File: src/rtl/program_counter_pkg.sv
// Shared parameters for the program counter: address width, op encodings and FSM states.
package program_counter_pkg;

    localparam int WORD_WIDTH = 16;

    localparam logic [2:0] OP_STEP       = 3'd0;
    localparam logic [2:0] OP_JUMP       = 3'd1;
    localparam logic [2:0] OP_CALL       = 3'd2;
    localparam logic [2:0] OP_RET        = 3'd3;
    localparam logic [2:0] OP_SOFT_RESET = 3'd4;

    typedef enum logic {
        ST_RUN   = 1'b0,
        ST_FAULT = 1'b1
    } pc_state_e;

endpackage

File: src/rtl/program_counter_return_stack.sv
// LIFO of return addresses; the write pointer is the occupancy count itself.
module return_stack
    import program_counter_pkg::*;
#(
    parameter int WORD_WIDTH  = program_counter_pkg::WORD_WIDTH,
    parameter int STACK_DEPTH = 8
) (
    input  logic                           clk,
    input  logic                           reset_n,
    input  logic                           push,
    input  logic                           pop,
    input  logic                           clear,
    input  logic [WORD_WIDTH-1:0]          din,
    output logic [WORD_WIDTH-1:0]          dout,
    output logic [$clog2(STACK_DEPTH):0]   depth,
    output logic                           full,
    output logic                           empty
);

    localparam int PTR_W = $clog2(STACK_DEPTH);
    localparam logic [PTR_W:0] DEPTH_MAX = (PTR_W + 1)'(STACK_DEPTH);
    localparam logic [PTR_W:0] ONE       = (PTR_W + 1)'(1);

    logic [WORD_WIDTH-1:0] entry [STACK_DEPTH];
    logic [PTR_W:0]        depth_q;
    logic [PTR_W:0]        top_idx;

    assign top_idx = depth_q - ONE;
    assign dout    = entry[top_idx[PTR_W-1:0]];
    assign depth   = depth_q;
    assign full    = (depth_q == DEPTH_MAX);
    assign empty   = (depth_q == '0);

    always_ff @(posedge clk or negedge reset_n) begin
        if (!reset_n) begin
            depth_q <= '0;
        end else if (clear) begin
            depth_q <= '0;
        end else if (push && !full) begin
            depth_q <= depth_q + ONE;
        end else if (pop && !empty) begin
            depth_q <= depth_q - ONE;
        end
    end

    // Entries are never cleared; only the pointer decides what is valid.
    always_ff @(posedge clk) begin
        if (!clear && push && !full) begin
            entry[depth_q[PTR_W-1:0]] <= din;
        end
    end

endmodule

File: src/rtl/program_counter.sv
// Fetch-address register with relative step, jump, call/return stack and sticky misuse fault.
module program_counter
    import program_counter_pkg::*;
#(
    parameter int                           WORD_WIDTH   = program_counter_pkg::WORD_WIDTH,
    parameter int                           STACK_DEPTH  = 8,
    parameter logic [WORD_WIDTH-1:0]        RESET_VECTOR = '0
) (
    input  logic                            clk,
    input  logic                            reset_n,
    input  logic                            enable,
    input  logic [2:0]                      op,
    input  logic [WORD_WIDTH-1:0]           adj,
    input  logic [WORD_WIDTH-1:0]           target,
    output logic [WORD_WIDTH-1:0]           pc,
    output logic [$clog2(STACK_DEPTH):0]    depth,
    output logic                            overflow,
    output logic                            underflow,
    output logic                            fault
);

    localparam logic [WORD_WIDTH-1:0] PC_ONE = WORD_WIDTH'(1);

    pc_state_e             state_q, state_d;
    logic [WORD_WIDTH-1:0] pc_q, pc_d;
    logic                  overflow_q, overflow_d;
    logic                  underflow_q, underflow_d;
    logic                  push, pop, clear;
    logic [WORD_WIDTH-1:0] stack_dout;
    logic                  stack_full, stack_empty;

    return_stack #(
        .WORD_WIDTH (WORD_WIDTH),
        .STACK_DEPTH(STACK_DEPTH)
    ) u_return_stack (
        .clk    (clk),
        .reset_n(reset_n),
        .push   (push),
        .pop    (pop),
        .clear  (clear),
        .din    (pc_q + PC_ONE),
        .dout   (stack_dout),
        .depth  (depth),
        .full   (stack_full),
        .empty  (stack_empty)
    );

    always_ff @(posedge clk or negedge reset_n) begin
        if (!reset_n) begin
            state_q     <= ST_RUN;
            pc_q        <= RESET_VECTOR;
            overflow_q  <= 1'b0;
            underflow_q <= 1'b0;
        end else begin
            state_q     <= state_d;
            pc_q        <= pc_d;
            overflow_q  <= overflow_d;
            underflow_q <= underflow_d;
        end
    end

    // SOFT_RESET is honoured in either state; everything else only in RUN.
    always_comb begin
        state_d     = state_q;
        pc_d        = pc_q;
        overflow_d  = overflow_q;
        underflow_d = underflow_q;
        push        = 1'b0;
        pop         = 1'b0;
        clear       = 1'b0;
        if (enable) begin
            if (op == OP_SOFT_RESET) begin
                state_d     = ST_RUN;
                pc_d        = RESET_VECTOR;
                overflow_d  = 1'b0;
                underflow_d = 1'b0;
                clear       = 1'b1;
            end else if (state_q == ST_RUN) begin
                case (op)
                    OP_STEP: pc_d = pc_q + adj;
                    OP_JUMP: pc_d = target;
                    OP_CALL: begin
                        if (stack_full) begin
                            overflow_d = 1'b1;
                            state_d    = ST_FAULT;
                        end else begin
                            push = 1'b1;
                            pc_d = target;
                        end
                    end
                    OP_RET: begin
                        if (stack_empty) begin
                            underflow_d = 1'b1;
                            state_d     = ST_FAULT;
                        end else begin
                            pop  = 1'b1;
                            pc_d = stack_dout;
                        end
                    end
                    default: ;
                endcase
            end
        end
    end

    assign pc        = pc_q;
    assign overflow  = overflow_q;
    assign underflow = underflow_q;
    assign fault     = overflow_q | underflow_q;

endmodule

File: config.mk
export PLATFORM = asap7
export DESIGN_NAME = program_counter
export DESIGN_NICKNAME = d
export VERILOG_FILES = /design/src/rtl/program_counter_pkg.sv /design/src/rtl/program_counter_return_stack.sv /design/src/rtl/program_counter.sv
export SDC_FILE = /design/constraint.sdc
export NUM_CORES = 1
export LEC_CHECK = 0
export CAP_MARGIN = 30
export CORE_ASPECT_RATIO = 1.75
export CORE_MARGIN = 1
export CORE_UTILIZATION = 55
export CORNER = WC
export CTS_CLUSTER_SIZE = 16
export DETAILED_ROUTE_END_ITERATION = 7
export DONT_BUFFER_PORTS = 1
export GPL_ROUTABILITY_DRIVEN = 0
export GPL_TIMING_DRIVEN = 0
export PLACE_DENSITY = 0.73
export SLEW_MARGIN = 0
export SYNTH_ARGS = -nofsm -noshare
export SYNTH_HDL_FRONTEND = slang
export SYNTH_HIERARCHICAL = 1
export SYNTH_MINIMUM_KEEP_SIZE = 0
export SYNTH_SLANG_ARGS = --single-unit
File: constraint.sdc
# times in ps, capacitances in fF
create_clock -name clk -period 880 [get_ports clk]
set_input_delay 0 -clock clk [delete_from_list [all_inputs] [get_ports clk]]
set_output_delay 0 -clock clk [all_outputs]
set_load 5 [all_outputs]
==> results of run 1 <==
power by group:
group	internal [µW]	switching (µW)
Clock	96.8	66.9
Combinational	266	219
Sequential	278	54.2
worst paths after layout:
| path | startpoint | to | slack, ps | depth (start not counted) |
|---|---|---|---|---|
| setup / recovery | pc[0]$_DFFE_PN0P_ | pc[12]$_DFFE_PN0P_ | 45 | 15 |
| hold / removal | op[1] | state_q$_DFFE_PN0P_ | 4 | 6 |
| setup reg to reg | pc[0]$_DFFE_PN0P_ | pc[12]$_DFFE_PN0P_ | 45 | 15 |
| hold reg to reg | u_return_stack/entry[1][0]$_DFFE_PP_ | u_return_stack/entry[1][0]$_DFFE_PP_ | 97 | 2 |
| max in group asynchronous | reset_n | u_return_stack/depth[3]$_DFFE_PN0P_ | 805 | 6 |
| min in group asynchronous | reset_n | pc[9]$_DFFE_PN0P_ | 14 | 6 |
flip-flops by register name, summed over array words and instances (netlist names):
register,flops
underflow,1
u_return_stack/depth,4
u_return_stack/entry,128
pc,16
overflow,1
state_q,1
layer usage:
layer	vias up	part of all wire [%]	global-route usage (%)
M1	3570	-	-
M2	4935	33	21.93
M3	375	59	29.50
M4	39	6.3	2.910
M5	0	2.3	2.734
M6	0	0	0
M7	-	0	0
logic make-up (layout without fill, tap and decap cells):
group,after synthesis,count (layout),synth area share [%]
xor+xnor,40,40,5.108
other cells,2,23,0.06950
flops,151,151,36.58
fa+ha+maj,6,6,0.6834
buf+inv,159,284,8.479
simple gates,298,298,21.20
compound gates,323,323,27.88
critical path, cell delays in order, from the launching register on:
cell and delay (ps):
DFFASRHQNx1 164, INVx2 74, NAND2x1 47, FAx1 51
OR2x2 51, AO221x1 54, AND5x1 46, OR3x1 62
AO21x1 45, XNOR2x2 41, BUFx2 32, OA21x2 36
BUFx2 30, OAI21x1 11, BUFx2 30, BUFx2 24
layout make-up:
| class | instances | area (µm²) |
|---|---|---|
| buffer | 71 | 6.765 |
| clock buffer | 24 | 4.957 |
| clock inverter | 8 | 1.268 |
| fill | 1246 | 80.51 |
| inverter | 88 | 3.922 |
| multi-input combinational | 667 | 69.07 |
| sequential | 151 | 46.04 |
| tap | 146 | 4.257 |
| tie | 23 | 1.006 |
| timing repair buffer | 93 | 6.780 |
per-stage QoR:
| stage | cell area (µm²) | hold WS, ps | cells | power, µW | util [%] |
|---|---|---|---|---|---|
| floorplan | 126.8 | -28.25 | 1000 | 739.5 | - |
| global placement | 131.0 | -27.63 | 1146 | 791.8 | 58.35 |
| detailed placement | 131.0 | -27.59 | 1146 | 794.4 | 58.35 |
| CTS | 144.1 | 0.5426 | 1271 | 981.2 | 64.14 |
| global route | 144.1 | 1.886 | 1271 | 1016 | 64.15 |
| finish | 144.1 | 3.954 | 1271 | 983.2 | 64.15 |
synth_stat cells (27+ instances only):
cell type  instances
INVx1             85
NOR2x1            38
XNOR2x2           29
OR2x2             27
AO21x1            68
NAND2x1          157
OA21x2           119
OA211x2           58
OAI21x1           27
BUFx2             30
DFFHQNx1         128
OR3x1             27
repair_timing:
action                     in CTS  in global routing
resized for setup               0                  1
setup endpoints to repair       0                  1
hold buffers                   93                  0
hold endpoints to repair       42                  0
==> summary.md, run 1 <==
| Metric | Value |
|---|---|
| Slew Limit Fails | 0 |
| Worst Tran Pin Value | 189.0 ps |
| Crit path capture type | flip-flop |
| Fraction of registers with async set/reset | between 15 and 20% |
| Period utilization | 94.92% |
| Cts bufs inserted | 17 |
| Largest net degree at the start of global routing | 24 |
| Critical Path AT | 928 ps |
| RSZ-0062 raised after global routing | false |
| Wire length per cell | 2.220 µm |
| Ant diodes | 0 |
| Post-Synthesis Cells | around 980 |
| Share of layout cells above drive strength 1 | 43.20% |
| Netlist cell types | around 40 |
| Clock buffer depth | 2 |
| Die X | roughly 13 µm |
| Via density | 7.017 |
| Mapped Area | 125.9 µm² |
| M2 WL | 924 µm |
| WS Path Type | reg2reg |
| Nets | 1,151 |
| Detail Route Antenna Nets | 0 |
| Slew margin rel. | 40.94% |
| Flops & latches, synth | around 150 |
| First-pass GRT wire length | 4.414 mm |
| Die area | 295.7 µm² |
| Clock skew | 8.137 ps |
| Post-CTS setup buffer count | 0 |
| Final Critical Period | around 840 ps |
| First-iteration detailed-routing DRC count | 128 |
| Main synth FF type | DFFHQNx1 |
| M3 WL post-DR | 1.655 mm |
| DRC violations left | 0 |
| Final Hold Violating Endpoints | 0 |
| Max Cap Viol | 0 |
| Commonest non-fill, non-tap cell in the layout | NAND2x1 |
| Die Y | 22.01 µm |
| Synth area leader | DFFHQNx1 |
| GR Overflow Total | 0 |
| Warnings from Yosys | 33 |
| Reg clk slew, reported paths | 24 ps |
| Maximum fanout along the worst path | 13 |
| Final setup violating endpoints | 0 |
| Synth-to-Final Area Change | 14.46% |
| DR vias | 8,919 |
| Worst endpoint required time | 973 ps |
| Status | finished, final reports clean |
| H-Tree Depth | 4 |
| Ports | 61 |
| HPWL after DPL | 2.211 mm |
| Post-synthesis sequential area ratio | between 30% and 40% |
| Core Region | roughly 220 µm² |
| Area fraction of the dominant cell type after synthesis | around 30% |
| Setup WS post-layout | 44.73 ps |
| Post-Syn Area per Cell | about 0.13 µm² |
| Dpl ws | 121.4 ps |
| Routed WL | 2.821 mm |
| Max Clk Rate | 1197 MHz |
| CTS tree | done |
| Clk Latency, worst-skew pair | 126 ps |
| Port buffer count | 0 |
| Starting density of the core | a little under three fifths |
| Hold WC Path Type | in2reg |
| DR WL M4 | between 150 and 200 µm |
| Row Count | 73 |
| VDD IR max | 1825 µV |
| Root Driver | BUFx4 |
| Iteration count of the initial detailed-routing pass | 4 |
| Setup TNS | 0 ps |
| Most frequent cells in the layout | NAND2x1 (157), DFFHQNx1 (128), BUFx2 (124) |
| Top cells by area, synth | DFFHQNx1 (30%), NAND2x1 (11%), OA21x2 (9.6%) |
| CP Launch Type | flip-flop |
| Vias in the first global route | ~8,500 |
| P per Cell Area | ~6800 nW/µm² |
| CTS sink cnt | 151 |
| Total GRT Usage | approximately an eighth |
| Leakage | 1.728 µW |
Power figures use the tool's default switching activity.
==> inputs of run 2 (changes only) <==
- ABC_AREA: not set -> 1
==> run 2 against run 1 <==
Effect of this change: power rose by 8.4%; clock power increased by 16%; final cell count rose by 12%; critical path depth down 2; sequential share of layout area shrank 3.1 points; utilization up 0.19 points; routed wire length rose by 1.9%; flip-flop and latch count did not move.
==> summary.md, run 2 <==
| Metric | Value |
|---|---|
| GR Overflow Total | 0 |
| Clk Latency, worst-skew pair | roughly 130 ps |
| Core Region | 248.1 µm² |
| RSZ-0062 raised after global routing | false |
| Internal | 630.2 µW |
| Worst Tran Pin Value | 173.4 ps |
| Worst hold slack | 4.910 ps |
| Sw Pwr | 434.0 µW |
| Post-Synthesis Cells | 1,107 |
| Commonest non-fill, non-tap cell in the layout | BUFx2 |
| Most frequent cells in the layout | BUFx2 (168), NAND2x1 (133), DFFHQNx1 (128) |
| DR vias | 9,457 |
| Clock buffer depth | 2 |
| Total GRT Usage | 11.20% |
| Max reg flops | between 100 and 150 |
| GR Layer Usage M3 | 28.92% |
| Iteration count of the initial detailed-routing pass | 4 |
| CTS Hold Bufs | ~120 |
| Crit-path max cell delay | 92 ps |
| Die Y | around 23 µm |
| Final setup violating endpoints | 0 |
| Slew Limit Fails | 0 |
| Critical-path top delay cell | DFFASRHQNx1 |
| Adder-cell area share of the yosys netlist | 0.1470% |
| Maximum fanout along the worst path | 10 |
| DRC violations left | 0 |
| Crit path capture type | flip-flop |
| Starting density of the core | about 56% |
| Max Clk Rate | 1515 MHz |
| Reg clk slew, reported paths | ~25 ps |
| Row Count | 77 |
| Clock power share | 17.8% |
| Fin util | 64.34% |
| Post-synthesis sequential area ratio | between 30 and 40% |
| Largest family of logic cells by synthesized area | simple AND/OR/NAND/NOR gates |
| HPWL after DPL | 2.348 mm |
| Status | finished, final reports clean |
| VDD IR max | 1963 µV |
| Synth area leader | DFFHQNx1 |
| Setup TNS | 0 ps |
| Main synth FF type | DFFHQNx1 |
| Post-Syn Area per Cell | 0.1255 µm² |
| First-pass GRT wire length | around 4.5 mm |
| WS Path Type | reg2reg |
| Switch share | between 40% and 50% |
| Netlist cell types | 42 |
| CP Launch Type | flip-flop |
| Synth-to-Final Area Change | 14.94% |
| Dpl ws | 239.1 ps |
| XOR/XNOR Fraction of Synth Area | 4.157% |
| Warnings from Yosys | 33 |
| Max Cap Viol | 0 |
| Cts bufs inserted | 17 |
| Setup WS post-layout | 220.1 ps |
| Port buffer count | 0 |
| Share of layout cells above drive strength 1 | ~28% |
| Vias in the first global route | around 9,400 |
| Ant diodes | 0 |
| CTS sink cnt | 151 |
| Gr busiest metal | M3 |
| Hold WC Path Type | in2reg |
| Power, Total | 1066 µW |
| First-iteration detailed-routing DRC count | 125 |
| Fraction of registers with async set/reset | ~15% |
| P per Cell Area | roughly 6700 nW/µm² |
| Worst endpoint required time | 999 ps |
| Clock skew | 9.182 ps |
| Crit path cell chain | BUFx6f -> INVx6 -> NOR2x2 -> NAND2x2 -> INVx1 -> INVx1 -> AND5x1 -> INVx2 -> NOR2x2 -> AND3x1 -> BUFx2 -> NOR2x1 -> AO21x1 |
| Routed WL | 2.875 mm |
| Combinational Power Share | 54.4% |
| Die area | 322.6 µm² |
| Detail Route Antenna Nets | 0 |
| H-Tree Depth | 4 |
| Register share of total power | 27.8% |
| Wire length per cell | 2.012 µm |
| Final Critical Period | 659.9 ps |
| CTS tree | done |
| Largest net degree at the start of global routing | 24 |
| Post-cts sizing count | 0 |
| Ports | slightly above 60 |
| Area fraction of the dominant cell type after synthesis | 26.87% |
| Compound-Gate Fraction of Synth Area | 24.83% |
| Flops & latches, synth | 151 |
| M2 Track Usage GR | 19.18% |
| Critical Path AT | about 780 ps |
| Mapped Area | 138.9 µm² |
| Simple-gate portion of the synthesized area | roughly 28% |
| Period utilization | roughly three quarters |
| Most common cell in the netlist | NAND2x1 |
| Synth top cells by count | NAND2x1 (133), DFFHQNx1 (128), INVx1 (116) |
| Die X | about 14 µm |
| Leakage | 1.786 µW |
| M4 Use GR | between 2 and 2.5% |
| Nets | roughly 1,300 |
| Top cells by area, synth | DFFHQNx1 (27%), NAND2x1 (8.4%), OAI21x1 (8.0%) |
| Root Driver | BUFx4 |
| Via density | 6.618 |
| Slew margin rel. | 45.82% |
| Final Hold Violating Endpoints | 0 |
| Post-CTS setup buffer count | 0 |
## run 2: changes by cell type after synthesis, moves of 34 or more
cell,previous run,this run
AOI21x1,6,52
NAND3x1,2,36
NOR2x1,38,105
OA211x2,58,0
OA21x2,119,33
OAI21x1,27,95
## run 2: layout make-up
type	count	area (µm²)
Buffer	81	7.057
Clock buffer	24	6.197
Clock inverter	7	0.6853
Fill cell	1316	88.47
Inverter	142	6.809
Multi-Input combinational cell	731	78.89
Sequential cell	151	46.04
Tap cell	154	4.491
Tie cell	23	1.006
Timing Repair Buffer	116	8.456
## run 2: layer usage
| metal | share of wire [%] | vias up | wire [µm] |
|---|---|---|---|
| M1 | - | 3919 | - |
| M2 | 30 | 5151 | 875 |
| M3 | 62 | 337 | 1787 |
| M4 | 5.6 | 50 | 160 |
| M5 | 1.8 | 0 | 53 |
| M6 | 0 | 0 | 0 |
| M7 | 0 | - | 0 |
## run 2: final timing paths
path / start / to / slack (ps) / cells past startpoint
hold / removal: target[13] / pc[13]$_DFFE_PN0P_ / 5 / 7
setup reg to reg: u_return_stack/depth[2]$_DFFE_PN0P_ / u_return_stack/entry[3][12]$_DFFE_PP_ / 220 / 13
setup / recovery: u_return_stack/depth[2]$_DFFE_PN0P_ / u_return_stack/entry[3][12]$_DFFE_PP_ / 220 / 13
min in group asynchronous: reset_n / overflow$_DFFE_PN0P_ / 15 / 6
max in group asynchronous: reset_n / pc[10]$_DFFE_PN0P_ / 810 / 6
hold reg to reg: u_return_stack/entry[4][4]$_DFFE_PP_ / u_return_stack/entry[4][4]$_DFFE_PP_ / 88 / 3
## run 2: kinds of logic after synthesis
group / count (synthesis)
AOI/OAI and AO/OA: 310
xor gates and xnor gates: 36
adders and majority gates: 1
buffers and inverters: 223
DFF: 151
other: 2
and+or+nand+nor: 384
## run 2: stage by stage
| step | std cells | area [µm²] |
|---|---|---|
| detailed placement | 1282 | 144.3 |
| global route | 1429 | 159.6 |
| CTS | 1428 | 159.6 |
| global placement | 1282 | 144.3 |
| floorplan | 1128 | 139.8 |
| finish | 1429 | 159.6 |
## run 2: worst max-delay path, delay by kind of cell (launching register included)
kind | cells | cell delay (ps)
AOI/OAI and AO/OA | 1 | 36
buffers and inverters | 6 | 233
DFF | 1 | 92
and+or+nand+nor | 6 | 282
## run 2: power groups by stage
stage               Clock (µW)  Combinational (µW)  Sequential [µW]
floorplan                    0                 477              298
global placement             0                 535              301
detailed placement           0                 540              302
CTS                        191                 578              296
global route               196                 607              300
finish                     190                 580              297
==> inputs of run 3 (changes only) <==
- clock period: 880 -> 610 ps (I/O delays scaled with it)
==> run 3 against run 2 <==
Effect of this change: routed wire length up 0.56%; combinational power up 46%; die area unchanged; cell area up 1.2%; final cell count up 1.4%; clock skew down 0.58 ps; critical path type unchanged; critical endpoint is now pc[7]$_DFFE_PN0P_; largest power group unchanged; highest routed layer unchanged.
==> summary.md, run 3 (synthesized netlist as in run 2, its figures left out) <==
| Metric | Value |
|---|---|
| Status | finished, final reports clean |
| Max Clk Rate | 1706 MHz |
| Port buffer count | 0 |
| Ant diodes | 0 |
| Worst hold slack | 5.173 ps |
| Cell total after placement | 1,282 |
| Worst endpoint required time | about 700 ps |
| Final Cell Area | 161.6 µm² |
| Share of layout cells above drive strength 1 | 29.27% |
| Hold Startpoint | adj[10] |
| Most frequent cells in the layout | BUFx2 (185), NAND2x1 (133), DFFHQNx1 (128) |
| CP Launch Type | flip-flop |
| H-Tree Depth | 4 |
| DRC violations left | 0 |
| Dpl ws | -30.91 ps |
| Hold path depth | 9 |
| CTS sink cnt | 151 |
| Crit path capture type | flip-flop |
| Slew Limit Fails | 0 |
| Clock buffer depth | 2 |
| Max Cap Viol | 0 |
| Critical Path AT | 675 ps |
| R2R Path End | pc[7]$_DFFE_PN0P_ |
| Slew margin rel. | 46.27% |
| Total GRT Usage | 11.25% |
| Period utilization | 96.07% |
| Core Region | 248.1 µm² |
| Final Hold Violating Endpoints | 0 |
| Final setup violating endpoints | 0 |
| VDD IR max | 2859 µV |
| Iteration count of the initial detailed-routing pass | 4 |
| R2r setup slk | 24 ps |
| Leakage | 1.824 µW |
| Area after DPL | about 140 µm² |
| Nets | 1,322 |
| GR Overflow Total | 0 |
| Power, Total | 1546 µW |
| Die area | 322.6 µm² |
| Final Critical Period | 586.0 ps |
| Root Driver | BUFx4 |
| CTS tree | done |
| Worst Tran Pin Value | 171.9 ps |
| Die Y | roughly 23 µm |
| Reg clk slew, reported paths | roughly 24 ps |
| M2 WL | 869 µm |
| Maximum fanout along the worst path | 10 |
| Fillers | 1,289 |
| Clk Latency, worst-skew pair | 127 ps |
| Clock skew | 8.602 ps |
| Routed WL | 2.891 mm |
| Ports | 61 |
| First-pass GRT wire length | 4.564 mm |
| Wire length per cell | 1.995 µm |
| Max reg flops | between 100 and 150 |
| M3 WL post-DR | 1.792 mm |
| Commonest non-fill, non-tap cell in the layout | BUFx2 |
| Via density | approximately 6.7 |
| P per Cell Area | 9569 nW/µm² |
| Detail Route Antenna Nets | 0 |
| Setup WS post-layout | 24.00 ps |
| Reg2reg start | u_return_stack/depth[1]$_DFFE_PN0P_ |
| Hold Path Sink | pc[13]$_DFFE_PN0P_ |
| Synth-to-Final Area Change | 16.33% |
| HPWL after DPL | 2.348 mm |
| Starting density of the core | 55.98% |
| First-iteration detailed-routing DRC count | 110 |
| DR WL M4 | 176 µm |
| R2r worst-path depth | 14 |
| Vias in the first global route | 9,559 |
| Row Count | 77 |
| Final cell count without fillers | 1,449 |
| RSZ-0062 raised after global routing | false |
| WS Path Type | reg2reg |
| Cts bufs inserted | 17 |
| Largest net degree at the start of global routing | 24 |
| Hold WC Path Type | in2reg |
| Die X | 14.01 µm |
| DR vias | 9,636 |
-- run 3: critical path, cell delays in order, from the launching register on --
cell	delay (ps)
DFFASRHQNx1	96
BUFx6f	43
BUFx3	46
NAND2x1	25
XOR2x2	48
INVx2	32
BUFx6f	46
OAI21x1	27
OAI21x1	16
AO32x1	40
BUFx2	30
AOI21x1	12
BUFx2	34
BUFx2	28
OAI22x1	20
-- run 3: metrics by stage --
stage / setup TNS (ps) / utilization [%]
2_1_floorplan: 0 / -
3_3_place_gp: -597.9 / 58.16
3_5_place_dp: -909.7 / 58.16
4_1_cts: 0 / 64.78
5_1_grt: 0 / 65.12
6_report: 0 / 65.12
-- run 3: layout make-up --
cell class / instances / area [µm²] / share of cell area, %
Tap cell: 154 / 4.491 / 2.779
Tie cell: 23 / 1.006 / 0.6226
Buffer: 81 / 7.334 / 4.539
Sequential cell: 151 / 46.04 / 28.50
Multi-Input combinational cell: 731 / 79.10 / 48.95
Timing Repair Buffer: 136 / 9.914 / 6.136
Inverter: 142 / 6.809 / 4.214
Clock inverter: 7 / 0.6853 / 0.4241
Clock buffer: 24 / 6.197 / 3.835
-- run 3: layer usage --
metal  global-route usage [%]  share of wire [%]
M2                      19.35                 30
M4                      2.392                6.1
M3                      29.05                 62
M6                          0                  0
M7                          0                  0
M5                      2.556                1.8
-- run 3: timing repair --
action,4_1_cts,5_1_grt
hold buffers,126,1
gates resized for setup,6,8
setup buffers,1,8
pin swaps,1,3
hold endpoints to repair,48,1
setup endpoints to repair,103,66
-- run 3: power by group --
part           internal (µW)  switching, µW
combinational            362            482
clock                    178           95.2
sequential               375           51.3
-- run 3: how the worst max path moves through the flow --
stage	from	end	slack, ps	cells past startpoint
6_report	u_return_stack/depth[1]$_DFFE_PN0P_	pc[7]$_DFFE_PN0P_	24	14
3_5_place_dp	u_return_stack/depth[2]$_DFFE_PN0P_	u_return_stack/entry[3][12]$_DFFE_PP_	-31	13
3_3_place_gp	u_return_stack/depth[2]$_DFFE_PN0P_	u_return_stack/entry[3][13]$_DFFE_PP_	-27	13
2_1_floorplan	u_return_stack/depth[2]$_DFFE_PN0P_	u_return_stack/entry[4][0]$_DFFE_PP_	30	14
4_1_cts	pc[0]$_DFFE_PN0P_	pc[10]$_DFFE_PN0P_	5	13
5_1_grt	u_return_stack/depth[1]$_DFFE_PN0P_	pc[7]$_DFFE_PN0P_	4	14
